[src/rtl/joypad_pkg.sv]
// joypad_pkg: shared constants for the joypad conditioning slice.
// Button indices match the ball_absolute direction inputs.
package joypad_pkg;

    localparam int N_BUTTONS = 4;

    localparam int BTN_UP    = 0;
    localparam int BTN_DOWN  = 1;
    localparam int BTN_LEFT  = 2;
    localparam int BTN_RIGHT = 3;

    // 10 ms at a 25 MHz pixel clock
    localparam int DEBOUNCE_CYCLES_DEFAULT = 250000;
    localparam int SYNC_STAGES_DEFAULT     = 2;

endpackage

[src/rtl/debounce_bit.sv]
// debounce_bit: synchronizer, debounce counter and rising-edge detect
// for one raw button input.
module debounce_bit
    import joypad_pkg::*;
#(
    parameter int DEBOUNCE_CYCLES = DEBOUNCE_CYCLES_DEFAULT,
    parameter int SYNC_STAGES     = SYNC_STAGES_DEFAULT
) (
    input  logic i_clk,
    input  logic i_rst_n,
    input  logic i_btn,
    output logic o_stable,
    output logic o_rise
);

    localparam int CW = $clog2(DEBOUNCE_CYCLES + 1);
    localparam logic [CW-1:0] CNT_MAX = CW'(DEBOUNCE_CYCLES - 1);

    logic [SYNC_STAGES-1:0] sync_q, sync_d;
    logic [CW-1:0]          cnt_q, cnt_d;
    logic                   stable_q, stable_d;
    logic                   stable_dly_q, stable_dly_d;
    logic                   sync;

    assign sync = sync_q[SYNC_STAGES-1];

    // Next state: shift the synchronizer, run the debounce counter.
    always_comb begin
        sync_d       = {sync_q[SYNC_STAGES-2:0], i_btn};
        stable_dly_d = stable_q;
        stable_d     = stable_q;
        cnt_d        = cnt_q;
        if (sync == stable_q) begin
            cnt_d = '0;
        end else if (cnt_q == CNT_MAX) begin
            stable_d = sync;
            cnt_d    = '0;
        end else begin
            cnt_d = cnt_q + 1'b1;
        end
    end

    // State registers; everything clears on reset.
    always_ff @(posedge i_clk or negedge i_rst_n) begin
        if (!i_rst_n) begin
            sync_q       <= '0;
            cnt_q        <= '0;
            stable_q     <= 1'b0;
            stable_dly_q <= 1'b0;
        end else begin
            sync_q       <= sync_d;
            cnt_q        <= cnt_d;
            stable_q     <= stable_d;
            stable_dly_q <= stable_dly_d;
        end
    end

    assign o_stable = stable_q;
    assign o_rise   = stable_q & ~stable_dly_q;

endmodule

[src/rtl/joypad_conditioner.sv]
// joypad_conditioner: debounces four buttons and publishes press pulses,
// frame-latched levels and per-frame press flags at each vsync rise.
module joypad_conditioner
    import joypad_pkg::*;
#(
    parameter int DEBOUNCE_CYCLES = DEBOUNCE_CYCLES_DEFAULT,
    parameter int SYNC_STAGES     = SYNC_STAGES_DEFAULT
) (
    input  logic                 i_clk,
    input  logic                 i_rst_n,
    input  logic [N_BUTTONS-1:0] i_btn,
    input  logic                 i_vsync,
    output logic [N_BUTTONS-1:0] o_held,
    output logic [N_BUTTONS-1:0] o_pressed,
    output logic [N_BUTTONS-1:0] o_frame_pressed,
    output logic                 o_frame_strobe
);

    logic [N_BUTTONS-1:0] stable, rise;
    logic                 vsync_edge;

    logic [N_BUTTONS-1:0] held_q, held_d;
    logic [N_BUTTONS-1:0] pressed_q, pressed_d;
    logic [N_BUTTONS-1:0] frame_pressed_q, frame_pressed_d;
    logic [N_BUTTONS-1:0] acc_q, acc_d;
    logic                 vsync_prev_q, vsync_prev_d;
    logic                 strobe_q, strobe_d;

    for (genvar k = 0; k < N_BUTTONS; k++) begin : g_btn
        debounce_bit #(
            .DEBOUNCE_CYCLES(DEBOUNCE_CYCLES),
            .SYNC_STAGES    (SYNC_STAGES)
        ) u_db (
            .i_clk   (i_clk),
            .i_rst_n (i_rst_n),
            .i_btn   (i_btn[k]),
            .o_stable(stable[k]),
            .o_rise  (rise[k])
        );
    end

    assign vsync_edge = i_vsync & ~vsync_prev_q;

    // Frame publish at vsync rise; a rise in that same cycle lands in
    // the published frame and is not carried forward.
    always_comb begin
        held_d          = held_q;
        frame_pressed_d = frame_pressed_q;
        acc_d           = acc_q | rise;
        pressed_d       = rise;
        vsync_prev_d    = i_vsync;
        strobe_d        = vsync_edge;
        if (vsync_edge) begin
            held_d          = stable;
            frame_pressed_d = acc_q | rise;
            acc_d           = '0;
        end
    end

    // Output and accumulator registers; vsync_prev starts high so a
    // vsync already high at release is not taken as an edge.
    always_ff @(posedge i_clk or negedge i_rst_n) begin
        if (!i_rst_n) begin
            held_q          <= '0;
            pressed_q       <= '0;
            frame_pressed_q <= '0;
            acc_q           <= '0;
            vsync_prev_q    <= 1'b1;
            strobe_q        <= 1'b0;
        end else begin
            held_q          <= held_d;
            pressed_q       <= pressed_d;
            frame_pressed_q <= frame_pressed_d;
            acc_q           <= acc_d;
            vsync_prev_q    <= vsync_prev_d;
            strobe_q        <= strobe_d;
        end
    end

    assign o_held          = held_q;
    assign o_pressed       = pressed_q;
    assign o_frame_pressed = frame_pressed_q;
    assign o_frame_strobe  = strobe_q;

endmodule

[config.mk]
export PLATFORM = asap7
export DESIGN_NAME = joypad_conditioner
export DESIGN_NICKNAME = d
export VERILOG_FILES = /design/src/rtl/joypad_pkg.sv /design/src/rtl/debounce_bit.sv /design/src/rtl/joypad_conditioner.sv
export SDC_FILE = /design/constraint.sdc
export NUM_CORES = 1
export LEC_CHECK = 0
export BUFFER_PORTS_ARGS = -buffer_cell BUFx2_ASAP7_75t_R
export CAP_MARGIN = 20
export CORE_ASPECT_RATIO = 0.6
export CORE_MARGIN = 1.2
export CORE_UTILIZATION = 45
export CORNER = WC
export DETAILED_ROUTE_END_ITERATION = 7
export PLACE_DENSITY_LB_ADDON = 0.05
export RECOVER_POWER = 25
export SLEW_MARGIN = 30
export SYNTH_ARGS = -nofsm -noshare
export SYNTH_HDL_FRONTEND = slang
export SYNTH_SLANG_ARGS = --single-unit
[constraint.sdc]
# times in ps, capacitances in fF
create_clock -name i_clk -period 780 [get_ports i_clk]
set_input_delay 0 -clock i_clk [delete_from_list [all_inputs] [get_ports i_clk]]
set_output_delay 0 -clock i_clk [all_outputs]
set_load 5 [all_outputs]
# == Word level (Yosys, flattened, before mapping) ==
# Cells that the tools add are included.
# W data, S select, Z words.
# totals
word_cells,62
output_inout_bits,13
input_bits,7
register_bits,106
# op_classes
muxes,9
n_eq_ne,8
addsub,4
reduce_logical,4
n_bitwise,15
# ops
operator,n
$mux W18,8
$add A18 B1 Y18 const B,4
$eq A18 B18 Y1 const B,4
$not A1 Y1,9
$reduce_and A2 Y1,4
$and A1 B1 Y1,5
$eq A1 B1 Y1,4
$mux W4,1
$or A4 B4 Y4,1

# == Logic depth before layout (Yosys ltp) ==
# Gate-level depths: netlist (run 1).
# logic_depth
ltp_word,4
mapped_depth,7
ltp_nobuf,4

# == Hierarchy ==
# A second synthesis (run 1) with hierarchy kept.
# unflattened
cells_unflattened,467
area_unflattened_um2,76.078
# modules_own_cells
module,n_inst,seq_area_each_um2,area_per_inst_um2,cells_each
debounce_bit at g_btn[1].u_db ...,3,8.340,16.563,102
debounce_bit at g_btn[0].u_db,1,8.340,16.475,102
joypad_conditioner,1,6.823,9.914,59

# == Worst setup path after synthesis (run 1) ==
# Ideal clock, no wire load.
# synth_timing
path_type,reg2reg
start,reg g_btn[2].u_db.cnt_q[0]
end,reg g_btn[2].u_db.cnt_q[13]
setup_time_ps,33.9
required_ps,746.1
t_arrival_ps,390.2
stages_incl_launch_ff,7
slack_ps,355.9
n_path_buf,2
period_less_slack_ps,424.1
path_cell_list,DFFASRHQNx1 OR5x1 BUFx6f OR4x1 BUFx6f XOR2x2 AND2x2
# synth_between
elab_chain_cells,3
word_cells_on_any_way,4
classes_between,add/sub: 1; eq/ne: 1; mux: 2
# synth_rtl
element,line,text
start: declaration,debounce_bit.sv:20,"logic [CW-1:0] cnt_q, cnt_d;"
start signal: assignment,debounce_bit.sv:52,cnt_q <= cnt_d;
$add A18 B1 Y18 / $eq A18 B18 Y1 (equally long branches),"debounce_bit.sv:39, debounce_bit.sv:35",
$mux W18 *,debounce_bit.sv:35,end else if (cnt_q == CNT_MAX) begin
$mux W18 *,debounce_bit.sv:33,if (sync == stable_q) begin
named net g_btn[2].u_db.cnt_d[13],debounce_bit.sv:20,
# Mark *: on every way through the listed nets, which the timed path passes. The rest lies on a longest branch.
# A chain may end at the register's enable or synchronous reset.

# == Worst setup path after layout (run 1) ==
# Ends and elaborated chain as after synthesis.

==> results.ini, run 1 <==
[outcome]
status = complete, no violations

[yosys]
synth_top_area_frac = 0.541
yosys_warnings = 1
synth.distinct_cells = 31
synthFlopType = DFFASRHQNx1
async_reset_ff_frac = 1.00
synth_seq_area_share = 0.541
synth.most_common_cell = DFFASRHQNx1
yosysTopAreaCell = DFFASRHQNx1
synth_area_leaders = DFFASRHQNx1 54%, AND3x1 4.2%, NAND2x1 4.1%
syn_area_um2 = 74.3
synthCells = 462
avgSynthCellArea_um2 = 0.161
ys_ff_latch = 106
synth_common_cells = 106 x DFFASRHQNx1, 50 x INVx1, 36 x AND3x1

[worst_setup_path]
r2r_slack_ps = 318
cp_max_fo = 8
ff2ff_path_depth = 4
reg2reg_from = g_btn[2].u_db.cnt_q[0]$_DFF_PN0_
crit_cells = 4
cp_cell_sequence = OR5x1, OR4x1, XOR2x2, AND2x2
crit_family = simple AND/OR/NAND/NOR gates
end_kind = flop
worstReg2RegEnd = g_btn[2].u_db.cnt_q[13]$_DFF_PN0_
cp-start-kind = flop
cp.arrival_ps = 530
crit_path_end = g_btn[2].u_db.cnt_q[13]$_DFF_PN0_
cp_slowest_cell = DFFASRHQNx1
worst-path-buf-inv = 0
setup.worst_path.start = g_btn[2].u_db.cnt_q[0]$_DFF_PN0_
critical_path_class = reg2reg
worstPathRequired_ps = 848
max_stage_delay_ps = 123

[clock_network]
tritoncts = built
clock_latency_ps = 99
numCtsBuffers = 9
htreeDepth = 3
cts.sinks = 106
cts_root_buf = BUFx4
cts_max_path_buffers = 2
cts.clk_slew.worst_paths_ps = 44
cts_setup_buffers = 0

[timing]
max_freq_mhz = 2160
layout_min_cycle_time_ps = 462
setup_tns_ps = 0
max-slew-margin-rel = 0.146
setup_viol = 0
fin_crit_sh = 0.593
hold_viol_final = 0
worstMarginPinSlew_ps = 273
grt_setup_unrepaired = false
skew_ps = 9.01
drv_slew = 0

[detailed_routing]
antenna_left = 0
wl_mm = 1.21
m2Wirelength_um = 572
drt_first_pass_iters = 4
drc = 0
m4_length_um = 78
via_per_inst = 6.69
avgRoutedWirePerCell_um = 1.75
drt_iter0_markers = 112
wl_m3_um = 542
vias = 4620

[placed_design]
hpwl_um = 855
io_buffers = 19
place_congestion = 0.531

[layout]
antenna_cells = 0
fill_cells = 829
seq_area_um2 = 40.2
final_layout_size_suffix_gt1_frac = 0.242
multi_input_area_um2 = 30.5
area_growth_pct = 15.5
fin_util = 0.534
nets = 621

[pwr]
peakVddDrop_mv = 1.09
power.density_nw_per_um2 = 2050
p_leak_nw = 780

[floorplanning]
placementRows = 36
ios = 20
start_util = 0.463
die_h_um = 12.4
fp.coreArea_um2 = 161
dieArea_um2 = 235
die_w_um = 19.0

[global_route]
grt_max_degree = 41
grt_pass1_wl_mm = 2.06
grt_overflow = 0
grt_pass1_vias = 4187
track_usage = 0.0666

[hold_path]
hp-class = in2async

[job]
cap_violations = 0

-- logic make-up (layout without fill, tap and decap cells) --
group           Yosys count  in the layout  synth area share
other cells               1            106          0.000589
buf+inv                  66            118            0.0477
flops                   106            106             0.541
simple gates            220            220             0.280
compound gates           51             51            0.0917
xor+xnor                 18             18            0.0389
-- placed cells by master, fill, tap and decap left out, types with 4 or more instances in the layout --
| master | instances |
|---|---|
| DFFASRHQNx1 | 106 |
| AO31x2 | 6 |
| AOI21x1 | 7 |
| OA21x2 | 8 |
| NOR2x1 | 17 |
| AND4x1 | 14 |
| BUFx4 | 10 |
| OR4x1 | 25 |
| OR3x1 | 32 |
| XOR2x2 | 15 |
| AND3x1 | 36 |
| OR2x2 | 13 |
| OR5x1 | 8 |
| TIEHIx1 | 106 |
| NOR3x1 | 5 |
| INVx1 | 50 |
| BUFx2 | 50 |
| AND4x2 | 4 |
| AND2x2 | 25 |
| OAI21x1 | 20 |
| NAND2x1 | 35 |
-- routing by layer --
metal / part of all wire / vias to the layer above / track usage
M1: - / 1774 / -
M2: 0.47 / 2643 / 0.177
M3: 0.45 / 178 / 0.120
M4: 0.064 / 23 / 0.0190
M5: 0.014 / 2 / 0.0117
M6: 0 / 0 / 0
M7: 0 / - / 0
-- worst min-delay path: stages --
cell and delay (ps):
BUFx2 19, BUFx2 23, BUFx2 23, BUFx4 34, BUFx2 72
-- cell type report --
| class | instances | share of cell area |
|---|---|---|
| timing repair buffer | 52 | 0.0496 |
| multi-input combinational | 289 | 0.356 |
| tap | 72 | 0.0245 |
| clock inverter | 2 | 0.00204 |
| clock buffer | 14 | 0.0207 |
| inverter | 50 | 0.0255 |
| sequential | 106 | 0.468 |
| tie | 106 | 0.0540 |
-- sequential cells by signal, indices dropped and copies added (netlist names) --
| register | flops |
|---|---|
| g_btn.u_db.cnt_q | 72 |
| o_frame_pressed | 4 |
| g_btn.u_db.sync_q | 8 |
| o_pressed | 4 |
| g_btn.u_db.o_stable | 4 |
| acc_q | 4 |
| o_frame_strobe | 1 |
| vsync_prev_q | 1 |
| o_held | 4 |
| g_btn.u_db.stable_dly_q | 4 |
-- worst min-delay path by stage --
stage	endpoint	startpoint	depth (start not counted)	slack (ps)
after floorplan	vsync_prev_q$_DFF_PN1_	i_rst_n	0	-43
after global placement	g_btn[0].u_db.sync_q[0]$_DFF_PN0_	i_btn[0]	1	7
after detailed placement	g_btn[2].u_db.sync_q[0]$_DFF_PN0_	i_btn[2]	1	7
after CTS	vsync_prev_q$_DFF_PN1_	i_vsync	5	3
after global routing	g_btn[1].u_db.cnt_q[15]$_DFF_PN0_	i_rst_n	5	21
final	g_btn[1].u_db.cnt_q[15]$_DFF_PN0_	i_rst_n	5	20
-- through the flow --
step | power, W | cell area [um2] | instances | hold slack [ps] | worst slack [ps]
2_1_floorplan | 0.0000962 | 78.9 | 567 | -42.8 | 356
3_3_place_gp | 0.000102 | 81.2 | 644 | 6.77 | 334
3_5_place_dp | 0.000102 | 81.8 | 646 | 6.96 | 331
4_1_cts | 0.000178 | 85.8 | 690 | 2.68 | 323
5_1_grt | 0.000182 | 85.8 | 691 | 21.4 | 311
6_report | 0.000176 | 85.8 | 691 | 20.3 | 318
-- power by group --
group	total (W)	switching [W]	leakage (nW)	internal, W
clock network	0.0000740	0.0000397	34.7	0.0000343
logic	0.0000211	0.0000126	540	0.00000791
registers	0.0000807	0.00000241	205	0.0000781
-- repair_timing --
item	4_1_cts	5_1_grt
gates resized for setup	0	0
hold buffers	28	1
endpoints found under the hold margin	75	1
Note: power is estimated with default switching activity, not from simulation.
==> inputs of run 2 (changes only) <==
ABC_AREA = 1   (was not set)
clock period = 392 ps   (was 780 ps; I/O delays follow)
==> results.ini, run 2 <==
[outcome]
status = complete, no violations  ; unchanged

[yosys]
synthFlopType = DFFASRHQNx1  ; unchanged
synth.distinct_cells = 25  ; was 31
async_reset_ff_frac = 1.00  ; unchanged
synth_area_leaders = DFFASRHQNx1 48%, NOR2x1 9.3%, NAND2x1 8.6%  ; was DFFASRHQNx1 54%, AND3x1 4.2%, NAND2x1 4.1%
synth_top_area_frac = 0.478  ; was 0.541
yosysTopAreaCell = DFFASRHQNx1  ; unchanged
synthCells = 589  ; was 462
synthXorXnorAreaFrac = 0.0172  ; was 0.0389
synth.most_common_cell = DFFASRHQNx1  ; unchanged
syn_area_um2 = 84.1  ; was 74.3 um2
synth_seq_area_share = 0.478  ; was 0.541
synth_fa_ha_area_frac = 0  ; unchanged
avgSynthCellArea_um2 = 0.143  ; was 0.161 um2
ys_ff_latch = 106  ; unchanged
yosys_warnings = 1  ; unchanged
synth_compound_area_frac = 0.0862  ; was 0.0917
synth_comb_area_leader = simple AND/OR/NAND/NOR gates  ; unchanged
synth_common_cells = 106 x DFFASRHQNx1, 90 x INVx1, 89 x NOR2x1  ; was 106 x DFFASRHQNx1, 50 x INVx1, 36 x AND3x1
yosys.area_share.simple = 0.365  ; was 0.280

[worst_setup_path]
crit_family = simple AND/OR/NAND/NOR gates  ; unchanged
cp.arrival_ps = 450  ; was 530 ps
max_stage_delay_ps = 113  ; was 123 ps
cp-start-kind = flop  ; unchanged
crit_cells = 8  ; was 4
ff2ff_path_depth = 8  ; was 4
critical_path_class = reg2reg  ; unchanged
end_kind = flop  ; unchanged
cp_cell_sequence = NOR2x2, NAND2x2, NOR2x2, NAND2x2, INVx3, NAND2x2, NOR2x1, NOR2x2  ; was OR5x1, OR4x1, XOR2x2, AND2x2
cp_slowest_cell = DFFASRHQNx1  ; unchanged
worst-path-buf-inv = 1  ; was 0
r2r_slack_ps = 16  ; was 318 ps
worstPathRequired_ps = 466  ; was 848 ps
worstReg2RegEnd = g_btn[3].u_db.cnt_q[17]$_DFF_PN0_  ; was g_btn[2].u_db.cnt_q[13]$_DFF_PN0_
cp_max_fo = 4  ; was 8
crit_path_end = g_btn[3].u_db.cnt_q[17]$_DFF_PN0_  ; was g_btn[2].u_db.cnt_q[13]$_DFF_PN0_
setup.worst_path.start = g_btn[3].u_db.cnt_q[1]$_DFF_PN0_  ; was g_btn[2].u_db.cnt_q[0]$_DFF_PN0_
reg2reg_from = g_btn[3].u_db.cnt_q[1]$_DFF_PN0_  ; was g_btn[2].u_db.cnt_q[0]$_DFF_PN0_

[clock_network]
cts_max_path_buffers = 2  ; unchanged
cts.clk_slew.worst_paths_ps = 48  ; was 44 ps
cts.sinks = 106  ; unchanged
cts_root_buf = BUFx4  ; unchanged
numCtsBuffers = 9  ; unchanged
htreeDepth = 3  ; unchanged
clock_latency_ps = 102  ; was 99 ps
tritoncts = built  ; unchanged

[hold_path]
hp-class = in2async  ; unchanged

[detailed_routing]
wl_m3_um = 628  ; was 542 um
drt_first_pass_iters = 3  ; was 4
avgRoutedWirePerCell_um = 1.66  ; was 1.75 um
drt_iter0_markers = 131  ; was 112
vias = 5355  ; was 4620
drc = 0  ; unchanged
m2Wirelength_um = 685  ; was 572 um
antenna_left = 0  ; unchanged
m4_length_um = 102  ; was 78 um
wl_mm = 1.44  ; was 1.21 mm
via_per_inst = 6.19  ; was 6.69

[timing]
setup_tns_ps = 0  ; unchanged
layout_min_cycle_time_ps = 376  ; was 462 ps
skew_ps = 8.53  ; was 9.01 ps
grt_setup_unrepaired = false  ; unchanged
worstMarginPinSlew_ps = 300  ; was 273 ps
drv_slew = 0  ; unchanged
setup_viol = 0  ; unchanged
max_freq_mhz = 2660  ; was 2160 MHz
hold_viol_final = 0  ; unchanged
max-slew-margin-rel = 0.0637  ; was 0.146
fin_crit_sh = 0.958  ; was 0.593

[layout]
largest_reg_flops = 72  ; unchanged
largest_register = g_btn.u_db.cnt_q  ; unchanged
fin_area_um2 = 98.5  ; was 85.8 um2
area_growth_pct = 17.2  ; was 15.5%
top_regs = g_btn.u_db.cnt_q (72), g_btn.u_db.sync_q (8)  ; unchanged
final_layout_size_suffix_gt1_frac = 0.229  ; was 0.242
final_cell_mix = 106 x DFFASRHQNx1, 106 x TIEHIx1, 90 x INVx1  ; was 106 x DFFASRHQNx1, 106 x TIEHIx1, 50 x INVx1, 50 x BUFx2, 36 x AND3x1
nets = 791  ; was 621
antenna_cells = 0  ; unchanged

[floorplanning]
start_util = 0.466  ; was 0.463
ios = 20  ; unchanged
fp.coreArea_um2 = 181  ; was 161 um2
die_w_um = 20.0  ; was 19.0 um
dieArea_um2 = 260  ; was 235 um2
placementRows = 38  ; was 36
die_h_um = 13.0  ; was 12.4 um

[global_route]
grt_pass1_wl_mm = 2.39  ; was 2.06 mm
grt_overflow = 0  ; unchanged
grt_pass1_vias = 4927  ; was 4187
track_usage = 0.0712  ; was 0.0666
grt_max_degree = 42  ; was 41

[pwr]
power.density_nw_per_um2 = 3330  ; was 2050 nW/um2
p_leak_nw = 915  ; was 780 nW
peakVddDrop_mv = 1.46  ; was 1.09 mV

[job]
cap_violations = 0  ; unchanged

[placed_design]
io_buffers = 19  ; unchanged
place_congestion = 0.563  ; was 0.531
place_area_um2 = 94.4  ; was 81.8 um2
hpwl_mm = 1.07  ; was 855 um

run 2: changes by cell type after synthesis, moves of 9 or more:
cell     before  now
NOR2x1       17   89
NAND2x1      35   83
INVx1        50   90
OR4x1        25    0
OR3x1        32    8
NAND3x1       3   23
AOI21x1       7   24
AO21x1        3   19
AND4x1       14    0
OR2x2        13    3
AND2x2       25   34
BUFx2        11    2
NAND2x2       0    9
run 2: kinds of logic (layout without fill, tap and decap cells):
kind of cell | count (synthesis) | in the layout
AND/OR/NAND/NOR | 309 | 309
flip-flops | 106 | 106
buffers and inverters | 98 | 193
AO/OA/AOI/OAI | 66 | 66
XOR/XNOR | 9 | 9
other | 1 | 106
run 2: stage by stage:
stage	setup WS (ps)	total power [W]	util	hold slack, ps	cells
after global placement	23.5	0.000183	0.523	6.92	817
after CTS	10.7	0.000331	0.545	2.74	862
after detailed placement	17.6	0.000183	0.523	6.95	817
final	16.4	0.000328	0.546	18.3	865
after floorplan	33.8	0.000173	-	-42.8	694
after global routing	0.424	0.000341	0.546	14.2	865
run 2: power by group:
part | internal, W | switching, W
combinational | 0.00000968 | 0.0000212
clock | 0.0000565 | 0.0000895
sequential | 0.000147 | 0.00000318
total | 0.000213 | 0.000114
run 2: layer usage:
layer	track usage	share of wire	vias up
M7	0	0	-
M6	0	0	0
M3	0.125	0.44	195
M2	0.191	0.48	3032
M1	-	-	2104
M5	0.0140	0.015	0
M4	0.0210	0.071	24
run 2: repair_timing:
action | in CTS | in global routing
hold buffers | 29 | 0
endpoints found under the hold margin | 51 | 0
endpoints found under the setup margin | 0 | 3
setup buffers | 0 | 3
run 2: tightest hold or removal path, cell delays in order:
cell and delay, ps:
BUFx2 19, BUFx2 23, BUFx2 23, BUFx4 37, BUFx2 76
run 2: layout make-up:
class,count,area (um2)
fillers,987,82.1
flip-flops and latches,106,40.2
multi-input cells,384,39.4
repair buffers,81,5.93
tie cells,106,4.64
inverters,96,4.30
well taps,76,2.22
clock buffers,11,1.33
clock inverters,5,0.539
run 2: worst min-delay path by stage:
stage                                                    to  slack [ps]
after floorplan                      vsync_prev_q$_DFF_PN1_         -43
after global placement    g_btn[1].u_db.sync_q[0]$_DFF_PN0_           7
after detailed placement  g_btn[2].u_db.sync_q[0]$_DFF_PN0_           7
after CTS                  g_btn[1].u_db.cnt_q[5]$_DFF_PN0_           3
after global routing      g_btn[0].u_db.sync_q[0]$_DFF_PN0_          14
final                      g_btn[1].u_db.cnt_q[9]$_DFF_PN0_          18
==> inputs of run 3 (changes only) <==
clock period = 470 ps   (was 392 ps; I/O delays follow)
==> results.ini, run 3 (synthesized netlist as in run 2, its figures left out) <==
[timing]
hold_viol_final = 0  ; unchanged
setup_tns_ps = 0  ; unchanged
skew_ps = 7.43  ; was 8.53 ps
grt_setup_unrepaired = false  ; unchanged
layout_min_cycle_time_ps = 413
layout_setup_ws_ps = 57.2  ; was 16.4 ps
setup_viol = 0  ; unchanged
max_freq_mhz = 2420
fin_crit_sh = 0.878
max-slew-margin-rel = 0.381  ; was 0.0637
hold_slack_ps = 20.7  ; was 18.3 ps
worstMarginPinSlew_ps = 198  ; was 300 ps
drv_slew = 0  ; unchanged

[pwr]
power.density_nw_per_um2 = 2800  ; was 3330 nW/um2
p_total_w = 0.000270  ; was 0.000328 W
peakVddDrop_mv = 1.18  ; was 1.46 mV
p_leak_nw = 874  ; was 915 nW

[placed_design]
place_congestion = 0.537  ; was 0.563
dpl_worst_slack_ps = 89.4  ; was 17.6 ps
place_area_um2 = 93.0  ; was 94.4 um2
hpwl_mm = 1.02  ; was 1.07 mm
io_buffers = 19  ; unchanged

[clock_network]
hold_buffers = 30  ; was 29
tritoncts = built  ; unchanged
cts_root_buf = BUFx4  ; unchanged
clock_latency_ps = 99  ; was 102 ps
cts_setup_buffers = 0  ; unchanged
cts.sinks = 106  ; unchanged
postCtsResizedCells = 0
cts_max_path_buffers = 2  ; unchanged
htreeDepth = 3  ; unchanged
numCtsBuffers = 9  ; unchanged
cts.clk_slew.worst_paths_ps = 44  ; was 48 ps

[layout]
final_cell_mix = 106 x DFFASRHQNx1, 106 x TIEHIx1, 90 x INVx1  ; unchanged
top_regs = g_btn.u_db.cnt_q (72), g_btn.u_db.sync_q (8)  ; unchanged
area_growth_pct = 14.9  ; was 17.2%
fill_cells = 935  ; was 987
largest_reg_flops = 72  ; unchanged
largest_register = g_btn.u_db.cnt_q  ; unchanged
antenna_cells = 0  ; unchanged
nets = 763  ; was 791
final_layout_size_suffix_gt1_frac = 0.201  ; was 0.229
fin_area_um2 = 96.6  ; was 98.5 um2

[global_route]
grt_max_degree = 34  ; was 42
grt_overflow = 0  ; unchanged
track_usage = 0.0678  ; was 0.0712
grt_pass1_wl_mm = 2.31  ; was 2.39 mm
grt_pass1_vias = 4866  ; was 4927

[floorplanning]
die_h_um = 13.0  ; unchanged
start_util = 0.466  ; unchanged
fp.coreArea_um2 = 181  ; unchanged
dieArea_um2 = 260  ; unchanged
placementRows = 38  ; unchanged
ios = 20  ; unchanged
die_w_um = 20.0  ; unchanged

[detailed_routing]
drc = 0  ; unchanged
avgRoutedWirePerCell_um = 1.62  ; was 1.66 um
wl_m3_um = 578  ; was 628 um
m2Wirelength_um = 648  ; was 685 um
wl_mm = 1.35  ; was 1.44 mm
antenna_left = 0  ; unchanged
highest_layer = M5  ; unchanged
drt_first_pass_iters = 4  ; was 3
m4_length_um = 104  ; was 102 um
via_per_inst = 6.21  ; was 6.19
drt_iter0_markers = 133  ; was 131
vias = 5200  ; was 5355

[worst_setup_path]
end_kind = asynchronous set/reset pin  ; was flop
cp_max_fo = 33  ; was 4
critical_path_class = in2async  ; was reg2reg
worstPathRequired_ps = 596  ; was 466 ps
cp-start-kind = input pin  ; was flop
cp.arrival_ps = 539  ; was 450 ps

[hold_path]
hp-class = in2async  ; unchanged

[job]
cap_violations = 0  ; unchanged

[outcome]
status = complete, no violations  ; unchanged

## run 3: worst paths after layout
check	from	to	slack, ps	depth (start not counted)
worst max-delay path	i_rst_n	g_btn[1].u_db.cnt_q[4]$_DFF_PN0_	57	9
max in group i_clk	g_btn[0].u_db.cnt_q[4]$_DFF_PN0_	g_btn[0].u_db.cnt_q[12]$_DFF_PN0_	84	6
worst min-delay path	i_rst_n	g_btn[1].u_db.cnt_q[10]$_DFF_PN0_	21	6
worst max register to register	g_btn[0].u_db.cnt_q[4]$_DFF_PN0_	g_btn[0].u_db.cnt_q[12]$_DFF_PN0_	84	6
min in group i_clk	i_btn[0]	g_btn[0].u_db.sync_q[0]$_DFF_PN0_	25	6
worst min register to register	g_btn[0].u_db.sync_q[0]$_DFF_PN0_	g_btn[0].u_db.sync_q[1]$_DFF_PN0_	62	1
## run 3: critical path, cell delays in order
cell and delay [ps]:
BUFx2 20, BUFx2 24, BUFx2 23, BUFx4 31, BUFx2 25, BUFx2 56, BUFx2 111, BUFx2 132
BUFx6f 80
## run 3: layout make-up
cell class                 count  area, um2  area share
multi-input combinational    384       39.4       0.408
tap                           76       2.22      0.0229
inverter                      96       4.30      0.0445
clock buffer                  13       1.62      0.0168
timing repair buffer          53       3.97      0.0411
sequential                   106       40.2       0.416
tie                          106       4.64      0.0480
clock inverter                 3      0.248     0.00257
## run 3: where the power goes
group | total (W) | leakage (nW) | internal [W] | switching [W]
Combinational | 0.0000254 | 642 | 0.00000772 | 0.0000170
Clock | 0.000119 | 31.9 | 0.0000518 | 0.0000671
Sequential | 0.000126 | 200 | 0.000122 | 0.00000292
Total | 0.000270 | 874 | 0.000182 | 0.0000871
## run 3: through the flow
step                instances   util
CTS                       837  0.537
detailed placement        791  0.515
floorplan                 694      -
global placement          789  0.511
global route              837  0.535
finish                    837  0.535
## run 3: routing by layer
layer  vias up  track usage
M3         208        0.116
M4          24       0.0210
M5           0       0.0132
M6           0            0
M7           -            0
M1        2048            -
M2        2920        0.185
